File: config.mk
export PLATFORM = ihp-sg13g2
export DESIGN_NAME = toggle_pulse_sender_flat
export DESIGN_NICKNAME = d
export VERILOG_FILES = /design/src/rtl/toggle_pulse_sender_if.sv /design/src/rtl/toggle_pulse_sender.sv /design/src/flat_wrapper.sv
export SDC_FILE = /design/constraint.sdc
export NUM_CORES = 1
export LEC_CHECK = 0
export BUFFER_PORTS_ARGS = -buffer_cell sg13g2_buf_2
export CORE_AREA = 18 18 81 84
export CTS_CLUSTER_DIAMETER = 120
export DETAILED_ROUTE_END_ITERATION = 8
export DIE_AREA = 0 0 99 102
export HOLD_SLACK_MARGIN = 0.08
export SYNTH_ARGS = -nofsm -noshare
export SYNTH_HDL_FRONTEND = slang
export SYNTH_SLANG_ARGS = --single-unit
File: constraint.sdc
create_clock -name i_clk -period 1.3 [get_ports i_clk]
set_clock_uncertainty 0.2 [all_clocks]
set_input_delay 0.195 -clock i_clk [delete_from_list [all_inputs] [get_ports i_clk]]
set_output_delay 0.195 -clock i_clk [all_outputs]
set_load 0.005 [all_outputs]
File: src/rtl/toggle_pulse_sender_if.sv
// ============================================================================
// toggle_pulse_sender_if : event/handshake bundle of the toggle pulse sender
// Rev 1.0
// ============================================================================
`default_nettype none

interface toggle_pulse_sender_if #(
   parameter int CNT_W = 4
);
   logic             i_pulse;
   logic             i_ack_tgl;
   logic             i_clr_ovf;
   logic             o_req_tgl;
   logic             o_busy;
   logic [CNT_W-1:0] o_pending;
   logic             o_overflow;

   modport master (
      output i_pulse, i_ack_tgl, i_clr_ovf,
      input  o_req_tgl, o_busy, o_pending, o_overflow
   );

   modport slave (
      input  i_pulse, i_ack_tgl, i_clr_ovf,
      output o_req_tgl, o_busy, o_pending, o_overflow
   );
endinterface

`default_nettype wire

File: src/rtl/toggle_pulse_sender.sv
// ============================================================================
// toggle_pulse_sender : pulse-to-toggle source of a two-phase event crossing
// Rev 1.0
// ============================================================================
`default_nettype none

module toggle_pulse_sender #(
   parameter int SYNC_STAGES = 2,
   parameter int CNT_W       = 4
) (
   input  wire logic               i_clk,
   input  wire logic               i_rst_n,
   toggle_pulse_sender_if.slave    bus
);

   localparam logic [CNT_W-1:0] C_CNT_MAX = '1;
   localparam logic [CNT_W-1:0] C_CNT_ONE = CNT_W'(1);

   typedef enum logic [0:0] {
      IDLE     = 1'b0,
      WAIT_ACK = 1'b1
   } state_t;

   state_t                 r_state;
   state_t                 w_state_nxt;
   logic [SYNC_STAGES-1:0] r_ack_s;
   logic                   r_req_tgl;
   logic [CNT_W-1:0]       r_pending;
   logic [CNT_W-1:0]       w_pending_nxt;
   logic                   r_overflow;
   logic                   w_launch;
   logic                   w_drop;
   logic                   w_handshake;

   assign w_handshake = (r_ack_s[SYNC_STAGES-1] == r_req_tgl);

   always_ff @(posedge i_clk or negedge i_rst_n) begin
      if (!i_rst_n) begin
         r_state    <= IDLE;
         r_ack_s    <= '0;
         r_req_tgl  <= 1'b0;
         r_pending  <= '0;
         r_overflow <= 1'b0;
      end else begin
         r_state    <= w_state_nxt;
         r_ack_s    <= {r_ack_s[SYNC_STAGES-2:0], bus.i_ack_tgl};
         r_req_tgl  <= r_req_tgl ^ w_launch;
         r_pending  <= w_pending_nxt;
         if (w_drop)
            r_overflow <= 1'b1;
         else if (bus.i_clr_ovf)
            r_overflow <= 1'b0;
      end
   end

   // Launch decisions look only at the registered count, so a same-cycle pulse waits one edge
   always_comb begin
      w_state_nxt = r_state;
      w_launch    = 1'b0;
      case (r_state)
         IDLE: begin
            if (r_pending != '0) begin
               w_launch    = 1'b1;
               w_state_nxt = WAIT_ACK;
            end
         end
         WAIT_ACK: begin
            if (w_handshake) begin
               if (r_pending != '0)
                  w_launch = 1'b1;
               else
                  w_state_nxt = IDLE;
            end
         end
         default: w_state_nxt = IDLE;
      endcase
   end

   always_comb begin
      w_pending_nxt = r_pending;
      w_drop        = 1'b0;
      case ({bus.i_pulse, w_launch})
         2'b10: begin
            if (r_pending == C_CNT_MAX)
               w_drop = 1'b1;
            else
               w_pending_nxt = r_pending + C_CNT_ONE;
         end
         2'b01:   w_pending_nxt = r_pending - C_CNT_ONE;
         default: w_pending_nxt = r_pending;
      endcase
   end

   assign bus.o_req_tgl  = r_req_tgl;
   assign bus.o_busy     = (r_state == WAIT_ACK);
   assign bus.o_pending  = r_pending;
   assign bus.o_overflow = r_overflow;

endmodule

`default_nettype wire

File: src/flat_wrapper.sv
// flat-port wrapper written by rule: the top's interface ports become plain ports
module toggle_pulse_sender_flat 
#(
   parameter int SYNC_STAGES = 2,
   parameter int CNT_W       = 4
)
  (i_clk, i_rst_n, bus_i_pulse, bus_i_ack_tgl, bus_i_clr_ovf, bus_o_req_tgl, bus_o_busy, bus_o_pending, bus_o_overflow);
  toggle_pulse_sender_if #(.CNT_W(CNT_W)) bus_i ();
  input  wire logic i_clk;
  input  wire logic i_rst_n;
  input wire logic [$bits(bus_i.i_pulse)-1:0] bus_i_pulse;
  input wire logic [$bits(bus_i.i_ack_tgl)-1:0] bus_i_ack_tgl;
  input wire logic [$bits(bus_i.i_clr_ovf)-1:0] bus_i_clr_ovf;
  output wire logic [$bits(bus_i.o_req_tgl)-1:0] bus_o_req_tgl;
  output wire logic [$bits(bus_i.o_busy)-1:0] bus_o_busy;
  output wire logic [$bits(bus_i.o_pending)-1:0] bus_o_pending;
  output wire logic [$bits(bus_i.o_overflow)-1:0] bus_o_overflow;
  assign bus_i.i_pulse = bus_i_pulse;
  assign bus_i.i_ack_tgl = bus_i_ack_tgl;
  assign bus_i.i_clr_ovf = bus_i_clr_ovf;
  assign bus_o_req_tgl = bus_i.o_req_tgl;
  assign bus_o_busy = bus_i.o_busy;
  assign bus_o_pending = bus_i.o_pending;
  assign bus_o_overflow = bus_i.o_overflow;
  toggle_pulse_sender #(.SYNC_STAGES(SYNC_STAGES), .CNT_W(CNT_W)) u_core (.i_clk(i_clk), .i_rst_n(i_rst_n), .bus(bus_i));
endmodule
File: ihp-sg13g2_excerpts/config.mk
# Excerpt of ihp-sg13g2/config.mk
# A value set with ?= is a default, which the design's own settings replace.
export DONT_USE_CELLS += \
sg13g2_lgcp_1 \
sg13g2_sighold \
sg13g2_slgcp_1 \
sg13g2_dfrbp_2
export IO_PLACER_V ?= Metal2
export IO_PLACER_H ?= Metal3
export MIN_ROUTING_LAYER    ?= Metal2
export MAX_ROUTING_LAYER    ?= Metal5
File: ihp-sg13g2_excerpts/tech.lef
# Excerpt of ihp-sg13g2/lef/sg13g2_tech.lef
LAYER Metal1
  TYPE ROUTING ;
  DIRECTION HORIZONTAL ;
  PITCH 0.42 ;
  WIDTH 0.16 ;
END Metal1
LAYER Metal2
  TYPE ROUTING ;
  DIRECTION VERTICAL ;
  PITCH 0.48 ;
  WIDTH 0.20 ;
END Metal2
LAYER Metal3
  TYPE ROUTING ;
  DIRECTION HORIZONTAL ;
  PITCH 0.42 ;
  WIDTH 0.20 ;
END Metal3
LAYER Metal4
  TYPE ROUTING ;
  DIRECTION VERTICAL ;
  PITCH 0.48 ;
  WIDTH 0.20 ;
END Metal4
LAYER Metal5
  TYPE ROUTING ;
  DIRECTION HORIZONTAL ;
  PITCH 0.42 ;
  WIDTH 0.20 ;
END Metal5
# Excerpt of ihp-sg13g2/lef/sg13g2_stdcell.lef
SITE CoreSite
  CLASS CORE ;
  SIZE 0.48 BY 3.78 ;
END CoreSite
File: ihp-sg13g2_excerpts/setRC.tcl
# Excerpt of ihp-sg13g2/setRC.tcl
# Resistance in kohm and capacitance in pF, per um of wire. Final timing uses extracted values instead.
set_layer_rc -layer Metal2 -resistance 2.53519E-03 -capacitance 1.69121E-04
set_layer_rc -layer Metal3 -resistance 1.54329E-03 -capacitance 1.82832E-04
set_layer_rc -layer Metal4 -resistance 6.31424E-04 -capacitance 1.66454E-04
set_layer_rc -layer Metal5 -resistance 6.84051E-04 -capacitance 8.57431E-05
set_wire_rc -signal -resistance 2.07259E-03 -capacitance 1.73072E-04
set_wire_rc -clock -resistance 2.48603E-03 -capacitance 1.44812E-04
File: ihp-sg13g2_excerpts/cells.lib
/* An excerpt, not the whole library; the values are those that the flow read. Cells: for some kinds
   of gate, the type with the most instances after synthesis. It also covers part of the worst setup
   path after layout. Some of that path's arcs have their delay table, with only the index points
   near the path's slews and loads. Of an arc's conditions, only those that set its delay on the
   path are kept. Everything else is left out. */
/* ihp-sg13g2/lib/sg13g2_stdcell_typ_1p20V_25C.lib */
library (sg13g2_stdcell_typ_1p20V_25C) {
  delay_model : table_lookup;
  capacitive_load_unit (1,pf);
  leakage_power_unit : "1pW";
  time_unit : "1ns";
  voltage_unit : "1V";
  input_threshold_pct_fall : 50;
  input_threshold_pct_rise : 50;
  nom_temperature : 25;
  nom_voltage : 1.2;
  output_threshold_pct_fall : 50;
  output_threshold_pct_rise : 50;
  slew_lower_threshold_pct_fall : 20;
  slew_lower_threshold_pct_rise : 20;
  slew_upper_threshold_pct_fall : 80;
  slew_upper_threshold_pct_rise : 80;
  operating_conditions (sg13g2_stdcell_typ_1p20V_25C) {
    process : 1;
    temperature : 25;
    voltage : 1.2;
  }
  lu_table_template (TIMING_DELAY_7x7ds1) {
    variable_1 : input_net_transition;
    variable_2 : total_output_net_capacitance;
  }
  cell (sg13g2_and2_1) {
    area : 9.072;
    cell_leakage_power : 137.61;
    pin (X) {
      direction : "output";
      function : "(A*B)";
      max_capacitance : 0.3;
    }
    pin (A) {
      direction : "input";
      capacitance : 0.00254256;
    }
    pin (B) {
      direction : "input";
      capacitance : 0.00253612;
    }
  }
  cell (sg13g2_buf_2) {
    area : 9.072;
    pin (X) {
      direction : "output";
      function : "A";
      max_capacitance : 0.6;
      timing () {
        related_pin : "A";
        timing_sense : positive_unate;
        timing_type : combinational;
        cell_rise (TIMING_DELAY_7x7ds1) {
          index_1 ("0.0186, 0.0966, 0.174, 0.3294");
          index_2 ("0.001, 0.0468");
          values ( \
            "0.0560683, 0.126202", \
            "0.0935084, 0.164723", \
            "0.117733, 0.190429", \
            "0.152792, 0.229717" \
          );
        }
      }
    }
    pin (A) {
      direction : "input";
      capacitance : 0.00261926;
    }
  }
  cell (sg13g2_dfrbpq_1) {
    area : 48.9888;
    cell_leakage_power : 510.516;
    pin (Q) {
      direction : "output";
      function : "IQ";
      max_capacitance : 0.3;
      timing () {
        related_pin : "CLK";
        timing_sense : non_unate;
        timing_type : rising_edge;
        cell_rise (TIMING_DELAY_7x7ds1) {
          index_1 ("0.0186, 0.0966");
          index_2 ("0.001, 0.0234");
          values ( \
            "0.156312, 0.221556", \
            "0.193883, 0.259702" \
          );
        }
      }
    }
    pin (CLK) {
      direction : "input";
      capacitance : 0.00276968;
    }
    pin (D) {
      direction : "input";
      capacitance : 0.00141962;
    }
    pin (RESET_B) {
      direction : "input";
      capacitance : 0.00508666;
    }
    ff (IQ,IQN) {
      clear : "RESET_B'";
      clocked_on : "CLK";
      next_state : "D";
    }
  }
  cell (sg13g2_nand2_1) {
    area : 7.2576;
    pin (Y) {
      direction : "output";
      function : "!(A*B)";
      max_capacitance : 0.3;
      timing () {
        related_pin : "B";
        timing_sense : negative_unate;
        timing_type : combinational;
        cell_fall (TIMING_DELAY_7x7ds1) {
          index_1 ("0.0186, 0.0966, 0.174");
          index_2 ("0.001, 0.0234");
          values ( \
            "0.0350609, 0.128175", \
            "0.0596944, 0.16506", \
            "0.0739712, 0.196359" \
          );
        }
      }
    }
    pin (A) {
      direction : "input";
      capacitance : 0.00288593;
    }
    pin (B) {
      direction : "input";
      capacitance : 0.00297812;
    }
  }
  cell (sg13g2_o21ai_1) {
    area : 9.072;
    cell_leakage_power : 126.64;
    pin (Y) {
      direction : "output";
      function : "!((A1+A2)*B1)";
      max_capacitance : 0.3;
      timing () {
        related_pin : "B1";
        timing_sense : negative_unate;
        timing_type : combinational;
        when : "(!A1 * A2)";
        cell_rise (TIMING_DELAY_7x7ds1) {
          index_1 ("0.0186, 0.0966, 0.174");
          index_2 ("0.001, 0.0234, 0.039");
          values ( \
            "0.0262113, 0.103863, 0.156151", \
            "0.049992, 0.147256, 0.200681", \
            "0.0625123, 0.18345, 0.241251" \
          );
        }
      }
    }
    pin (A1) {
      direction : "input";
      capacitance : 0.00337155;
    }
    pin (A2) {
      direction : "input";
      capacitance : 0.0033406;
    }
    pin (B1) {
      direction : "input";
      capacitance : 0.00320963;
    }
  }
  cell (sg13g2_xor2_1) {
    area : 14.5152;
    pin (X) {
      direction : "output";
      function : "(A^B)";
      max_capacitance : 0.3;
      timing () {
        related_pin : "B";
        timing_sense : positive_unate;
        timing_type : combinational;
        when : "!A";
        cell_rise (TIMING_DELAY_7x7ds1) {
          index_1 ("0.0186, 0.0966, 0.174");
          index_2 ("0.001, 0.0234");
          values ( \
            "0.0748588, 0.203347", \
            "0.106176, 0.236836", \
            "0.127468, 0.258204" \
          );
        }
      }
    }
    pin (A) {
      direction : "input";
      capacitance : 0.00574527;
    }
    pin (B) {
      direction : "input";
      capacitance : 0.00513561;
    }
  }
}
; ---- Yosys cells after proc, flatten, opt, wreduce, memory -nomap -nowiden
; Cells that the tools add are included.
[op_classes]
n_reduce_logical = 4
add_sub_neg = 2
n_bitwise = 2
n_eq_ne = 5
mux = 11
[op_table]
columns = op, n
row1 = one-hot mux 4 bit (2 select lines), 1
row2 = 2-to-1 mux 1 bit, 7
row3 = adder 4 x 1 -> 4 bit (second input constant), 1
row4 = equality test 4 bit (second input constant), 1
row5 = 2-to-1 mux 4 bit, 1
row6 = one-hot mux 1 bit (2 select lines), 2
row7 = nonzero test 2 bit, 2
row8 = nonzero test 4 bit, 1
row9 = subtractor 4 x 1 -> 4 bit (second input constant), 1
row10 = equality test 2 x 1 -> 1 bit (second input constant), 1
row11 = equality test 2 bit (second input constant), 1
row12 = inequality test 2 bit (second input constant), 1
row13 = AND reduction 2 bit, 1
row14 = equality test 1 bit, 1
row15 = inverter 1 bit, 1
row16 = bitwise XOR 1 bit, 1
[word_totals]
regBits = 9
out_inout_bits = 7
wordCells = 29

; ---- Longest topological paths before layout
[logic_depth]
ltp_word = 7
depth_mapped = 5
mapped_depth_nobuf = 4

; ---- Least setup slack after synthesis
; Ideal clock, no wire load.
[synth_path]
path_kind = register to register
startpoint = register u_core.r_req_tgl (netlist: u_core.bus.o_req_tgl)
endpoint = register u_core.r_pending[1] (netlist: u_core.bus.o_pending[1])
required_time_ps = 975
stages_incl_launch_ff = 5
t_arrival_ps = 819
n_path_buf = 0
slack_ps = 155
cell_sequence = dfrbpq_1 -> xor2_1 -> a21oi_2 -> a221oi_1 -> o21ai_1
[synth_between]
elab_chain_cells = 6
elab_cells_between_ends = 9
cone_classes = eq/ne (4) / mux (3) / reduce/logical (2)
[synth_rtl]
columns = element, line
row1 = "start, declared", toggle_pulse_sender.sv:27  ; logic r_req_tgl;
row2 = "start signal, assigned", toggle_pulse_sender.sv:47  ; r_req_tgl <= r_req_tgl ^ w_launch;
row3 = equality test 1 bit (*), toggle_pulse_sender.sv:35  ; assign w_handshake = (r_ack_s[SYNC_STAGES-1] == r_req_tgl);
row4 = 2-to-1 mux 1 bit (*), toggle_pulse_sender.sv:68  ; if (w_handshake) begin
row5 = one-hot mux 1 bit (2 select lines) (*), toggle_pulse_sender.sv:60  ; case (r_state)
row6 = equality test 2 bit or equality test 2 x 1 -> 1 bit (tied branches), toggle_pulse_sender.sv:82  ; case ({bus.i_pulse, w_launch})
row7 = inequality test 2 bit (no source line) or nonzero test 2 bit (tied branches), -
row8 = AND reduction 2 bit (no source line), -
row9 = "end signal, assigned", toggle_pulse_sender.sv:48  ; r_pending <= w_pending_nxt;
row10 = "end, declared", toggle_pulse_sender.sv:28  ; logic [CNT_W-1:0] r_pending;
; Every way passes the cells marked *; elsewhere a longest branch is shown, timed or not.
; A chain may end at the register's enable or synchronous reset.

; ---- Final worst setup path
[layout_path]
startpoint = register u_core.r_req_tgl (netlist: u_core.bus.o_req_tgl)
endpoint = register u_core.r_pending[0] (netlist: u_core.bus.o_pending[0])
; The elaborated chain is that of the path after synthesis.

; ---- Use of the excerpt's cells after synthesis
[synth_cells_by_type]
columns = cell, n, area_um2
row1 = dfrbpq_1, 9, 440.9
row2 = o21ai_1, 8, 72.6
row3 = and2_1, 5, 45.4
row4 = nand2_1, 3, 21.8
row5 = xor2_1, 2, 29.0
row6 = types not in the excerpt (18), 33, 322.9
row7 = all cells, 60, 932.5

; ---- Slew, load and delay along the final worst setup path
; With extracted wires. A load is pins plus wire; the timer also models wire resistance, so a delay can differ from the table's value at that load.
[layout_launch]
path_kind = register to register
launch_clk_at_ns = 0.1497
[layout_path_arcs]
columns = cell, arc, edge_in_out, wire_delay_in_ns, in_slew_ns, output_load_pF, arc_delay_ns, out_arrival_ns
row1 = dfrbpq_1, CLK to Q, rise to rise, 0.0000, 0.0484, 0.0170, 0.2173, 0.3670
row2 = xor2_1, B to X, rise to rise, 0.0002, 0.0770, 0.0143, 0.1754, 0.5426
row3 = buf_2, A to X, rise to rise, 0.0001, 0.1412, 0.0327, 0.1570, 0.6997
row4 = nand2_1, B to Y, rise to fall, 0.0002, 0.0781, 0.0146, 0.1161, 0.8161
row5 = o21ai_1, B1 to Y, fall to rise, 0.0002, 0.1116, 0.0046, 0.0687, 0.8849
row6 = nand4_1, C to Y, rise to fall, 0.0000, 0.0819, 0.0040, 0.1246, 1.0096
[layout_capture]
t_arrival_ns = 1.0096
required_time_ns = 1.1309
slack_ns = 0.1213

==> run summary <==
For the worst-skew pair, the clock arrives at the later sink with an insertion delay of 0.16 ns. Summed over all layers, the global routing overflow is 0. The run gives 2 as the maximum number of buffers from clock root to sink.

The data required time of the critical path is 1.13 ns. Row generation in the floorplan step produced 17 rows. The multi-input logic area came out at 459 um2.

The internal cell power is 0.000718 W. The slowest stage of the critical path belongs to the cell dfrbpq_1. Clock tree synthesis inserted a total of 3 buffers. The number of endpoints with negative hold slack in the final report was 0. The time the final worst path needs with I/O delays and setup was 1.18 ns; the average wire per standard cell was 22.8 um. Walking the worst path, the cells encountered are xor2_1 -> buf_2 -> nand2_1 -> o21ai_1 -> nand4_1. The number of optimization iterations in the first detailed-route pass came out at 4. The tool flagged a number of max-cap violations equal to 0. During placement, the flow inserted port buffers numbering 11. In this design, the stage delay of the slowest critical-path cell is 0.22 ns. The first global-routing pass estimated 3.23 mm of wire.

The maximum vdd drop was 1560 uV. Of the total power, the share spent switching nets is 32.2%. The area enclosed by the die boundary came out at 10100 um2.

The worst setup path is captured at a flop. The run gives 0 as the number of antenna violations at the first check in global routing. In the global route stage, overall resource usage came out at 2.89%. Clock power share: 10.1%.

Fraction of final layout cells with drive strength greater than 1: 20.5%. Of the synthesized area, sequential elements account for 47.3%. In this run the worst path has a maximum fanout of 7. The pin count of the biggest net entering global routing is 8, and the worst-case setup margin in the final layout is 0.121 ns. Detailed routing inserted a total of 515 vias.

The flow inserted 0 tap cells. The setup violation total in the final timing report came out at 0. The core footprint was 4010 um2.

For this block, the routed nets add up to 1.89 mm of wire. In this run the tightest slew margin relative to its limit is 93.2%. The fraction of Metal4 tracks used by global routing came out at 0%. Number of max-fanout violations in the final report: 0.

The number of different library cells used by synthesis comes to 23. The tools report the filler cell count in the final layout as 280. The tools report the number of antenna diodes as 0. The die span in x came out at 99 um. STA classifies the critical path startpoint as a flop. The tools report the Metal3 routed wirelength as 893 um. In the final design database the tool counted 89 nets. The floorplan step set the die height to 102 um.

Derived from the worst setup path, the maximum achievable clock frequency is 848 MHz. The arrival time of data at the critical path endpoint is 1.01 ns, and the synthesis-to-layout area growth is 24.7%. Clock tree synthesis selected as its root buffer the cell buf_2. The tools report the relative contribution of sequential cells to total power as 51.0%. The tools report the final setup TNS as 0 ns. Post-route DRC violation count: 0. Prior to clock tree synthesis, the placed netlist has a worst setup slack of 0.0791 ns. Synthesis inferred 9 register bits. The fraction of the cycle the final worst path needs was 90.7%.

Summing all flip-flop and latch instances after layout gives 441 um2. TritonCTS built the clock tree. Routability congestion estimate from global placement: 0.439. Synthesis handed over a netlist of 60 instances. The tools report the net switching power of the design as 0.000340 W.

In the global route stage, Metal2 resource usage came out at 7.33%. The buffering stage count on the worst path with inverters included works out to 1. The layer flagged by global routing as most heavily used is Metal2. The kind of cell adding the most delay to the critical path was simple AND/OR/NAND/NOR gates. The tools report the post-detailed-placement half-perimeter wirelength as 1.47 mm. For this configuration, the core starts out at a cell density of 23.3%.

For the reported leakage power, the log shows 182 nW. Number of pins with negative max-slew slack in the final report: 0. The class of the tightest hold or removal check was in2reg.

Wire segments on Metal4 add up to 77 um in the final route. Setup repair after global routing left no endpoint under its margin. The clock-pin transition on the worst setup and hold timing paths was 0.06 ns. The H-tree level count is 1, and the part of the power in combinational logic is 38.9%. At the pin with the least slew margin, the transition time is 0.170 ns. In this run the remaining antenna-violating nets after routing total 0.

The worst setup path is of the reg2reg kind. Summed over its instances, the top area cell type makes up 47.3% of the synthesized netlist area. The number of global-route vias before repair was 516.

The most used flip-flop cell after synthesis is dfrbpq_1. The largest total area in the synthesized netlist belongs to dfrbpq_1. In the global route stage, Metal3 resource usage came out at 4.50%. By area the synthesized netlist is led by dfrbpq_1 (47%), o21ai_1 (7.8%), and2_1 (4.9%), nand3b_1 (4.1%), nor2_1 (3.9%). Total number of yosys warnings: 1. The logs give 65 for the net count of the mapped netlist and 933 um2 for the post-synth design cell area.

Number of primary I/O pins: 12. The power per cell area is 910 nW/um2. After detailed routing, the number of vias per cell comes to 6.20. The length of routed wiring on Metal2 was 923 um. The run finished with clean final reports.

Mean area per synthesized cell: 15.5 um2. The tree built by TritonCTS fans out to 9 sinks. For the count of routing violations after the opening detailed-route iteration, the log shows 45.
-- final timing paths --
kind | to | from | cells past startpoint | slack (ns)
worst max register to register | u_core.bus.o_pending[0] | u_core.bus.o_req_tgl | 5 | 0.12
worst max-delay path | u_core.bus.o_pending[0] | u_core.bus.o_req_tgl | 5 | 0.12
min in group asynchronous | u_core.bus.o_pending[3] | i_rst_n | 2 | 0.39
worst min register to register | u_core.bus.o_overflow | u_core.bus.o_overflow | 2 | 0.10
worst min-delay path | u_core.bus.o_pending[3] | bus_i_pulse | 3 | 0.08
max in group asynchronous | u_core.bus.o_pending[1] | i_rst_n | 3 | 0.27
-- routing by layer --
metal   share of wire, %  up-vias
Metal2                49      228
Metal3                47       20
Metal1                 -      267
Metal4               4.1        0
Metal5                 0        -
-- worst min-delay path: stages --
cell,delay [ns]
buf_2,0.09
nand2_1,0.05
nand3_1,0.07
-- cell usage in the layout (no fill, tap or decap) --
cell	count
nand3b_1	3
a22oi_1	2
nand3_1	2
nor2_1	5
a221oi_1	1
and4_1	1
nand4_1	2
nor2b_1	1
nand2b_1	1
inv_1	3
a21oi_1	3
a21o_1	1
o21ai_1	8
dfrbpq_1	9
a21oi_2	1
dlygate4sd3_1	4
xor2_1	2
nor3_1	2
nand2_1	3
and2_1	5
buf_2	16
and3_1	1
buf_1	5
or2_1	1
or3_1	1
-- synthesized netlist by cell type, drive strengths merged (2+ instances only) --
cell type  n
dfrbpq     9
o21ai      8
and2       5
nor2       5
a21oi      4
buf        3
nand2      3
nand3b     3
a22oi      2
inv        2
nand3      2
nand4      2
nor3       2
xor2       2
-- per-stage QoR --
step                cells  util (%)  total power, W  hold slack [ns]  instance area (um2)
floorplan              60         -        0.000789          -0.0164                  933
global placement       75      26.5        0.000935          -0.0144                 1060
detailed placement     75      26.5        0.000946         -0.00840                 1060
CTS                    83      29.0         0.00106           0.0819                 1160
global route           83      29.0         0.00114           0.0883                 1160
finish                 83      29.0         0.00106           0.0850                 1160
-- kinds of logic after synthesis --
kind of cell | share of synthesized area, %
and+or+nand+nor | 28.6
AOI/OAI and AO/OA | 17.5
DFF | 47.3
buffers and inverters | 3.50
xor gates and xnor gates | 3.11
-- registers in the layout, summed over array words and instances (netlist names) --
| register | flops |
|---|---|
| u_core.bus.o_req_tgl | 1 |
| u_core.bus.o_pending | 4 |
| u_core.r_ack_s | 2 |
| u_core.bus.o_busy | 1 |
| u_core.bus.o_overflow | 1 |
-- power groups by stage --
stage	registers [W]	logic, W	clock network, W
after global placement	0.000541	0.000394	0
after global routing	0.000552	0.000463	0.000125
final	0.000540	0.000412	0.000107
after floorplan	0.000528	0.000261	0
after detailed placement	0.000547	0.000399	0
after CTS	0.000541	0.000411	0.000110
-- what timing repair did --
item,CTS,global route
gates resized for setup,0,1
setup buffers,0,0
hold endpoints to repair,6,0
hold buffers,4,0
setup endpoints to repair,0,2
-- final cells by class --
| type | instances | area share (%) |
|---|---|---|
| clock buffers | 3 | 2.34 |
| multi-input cells | 46 | 39.5 |
| clock inverters | 1 | 0.468 |
| flip-flops and latches | 9 | 37.9 |
| repair buffers | 22 | 18.9 |
| inverters | 2 | 0.936 |
(Power assumes the default switching activity.)
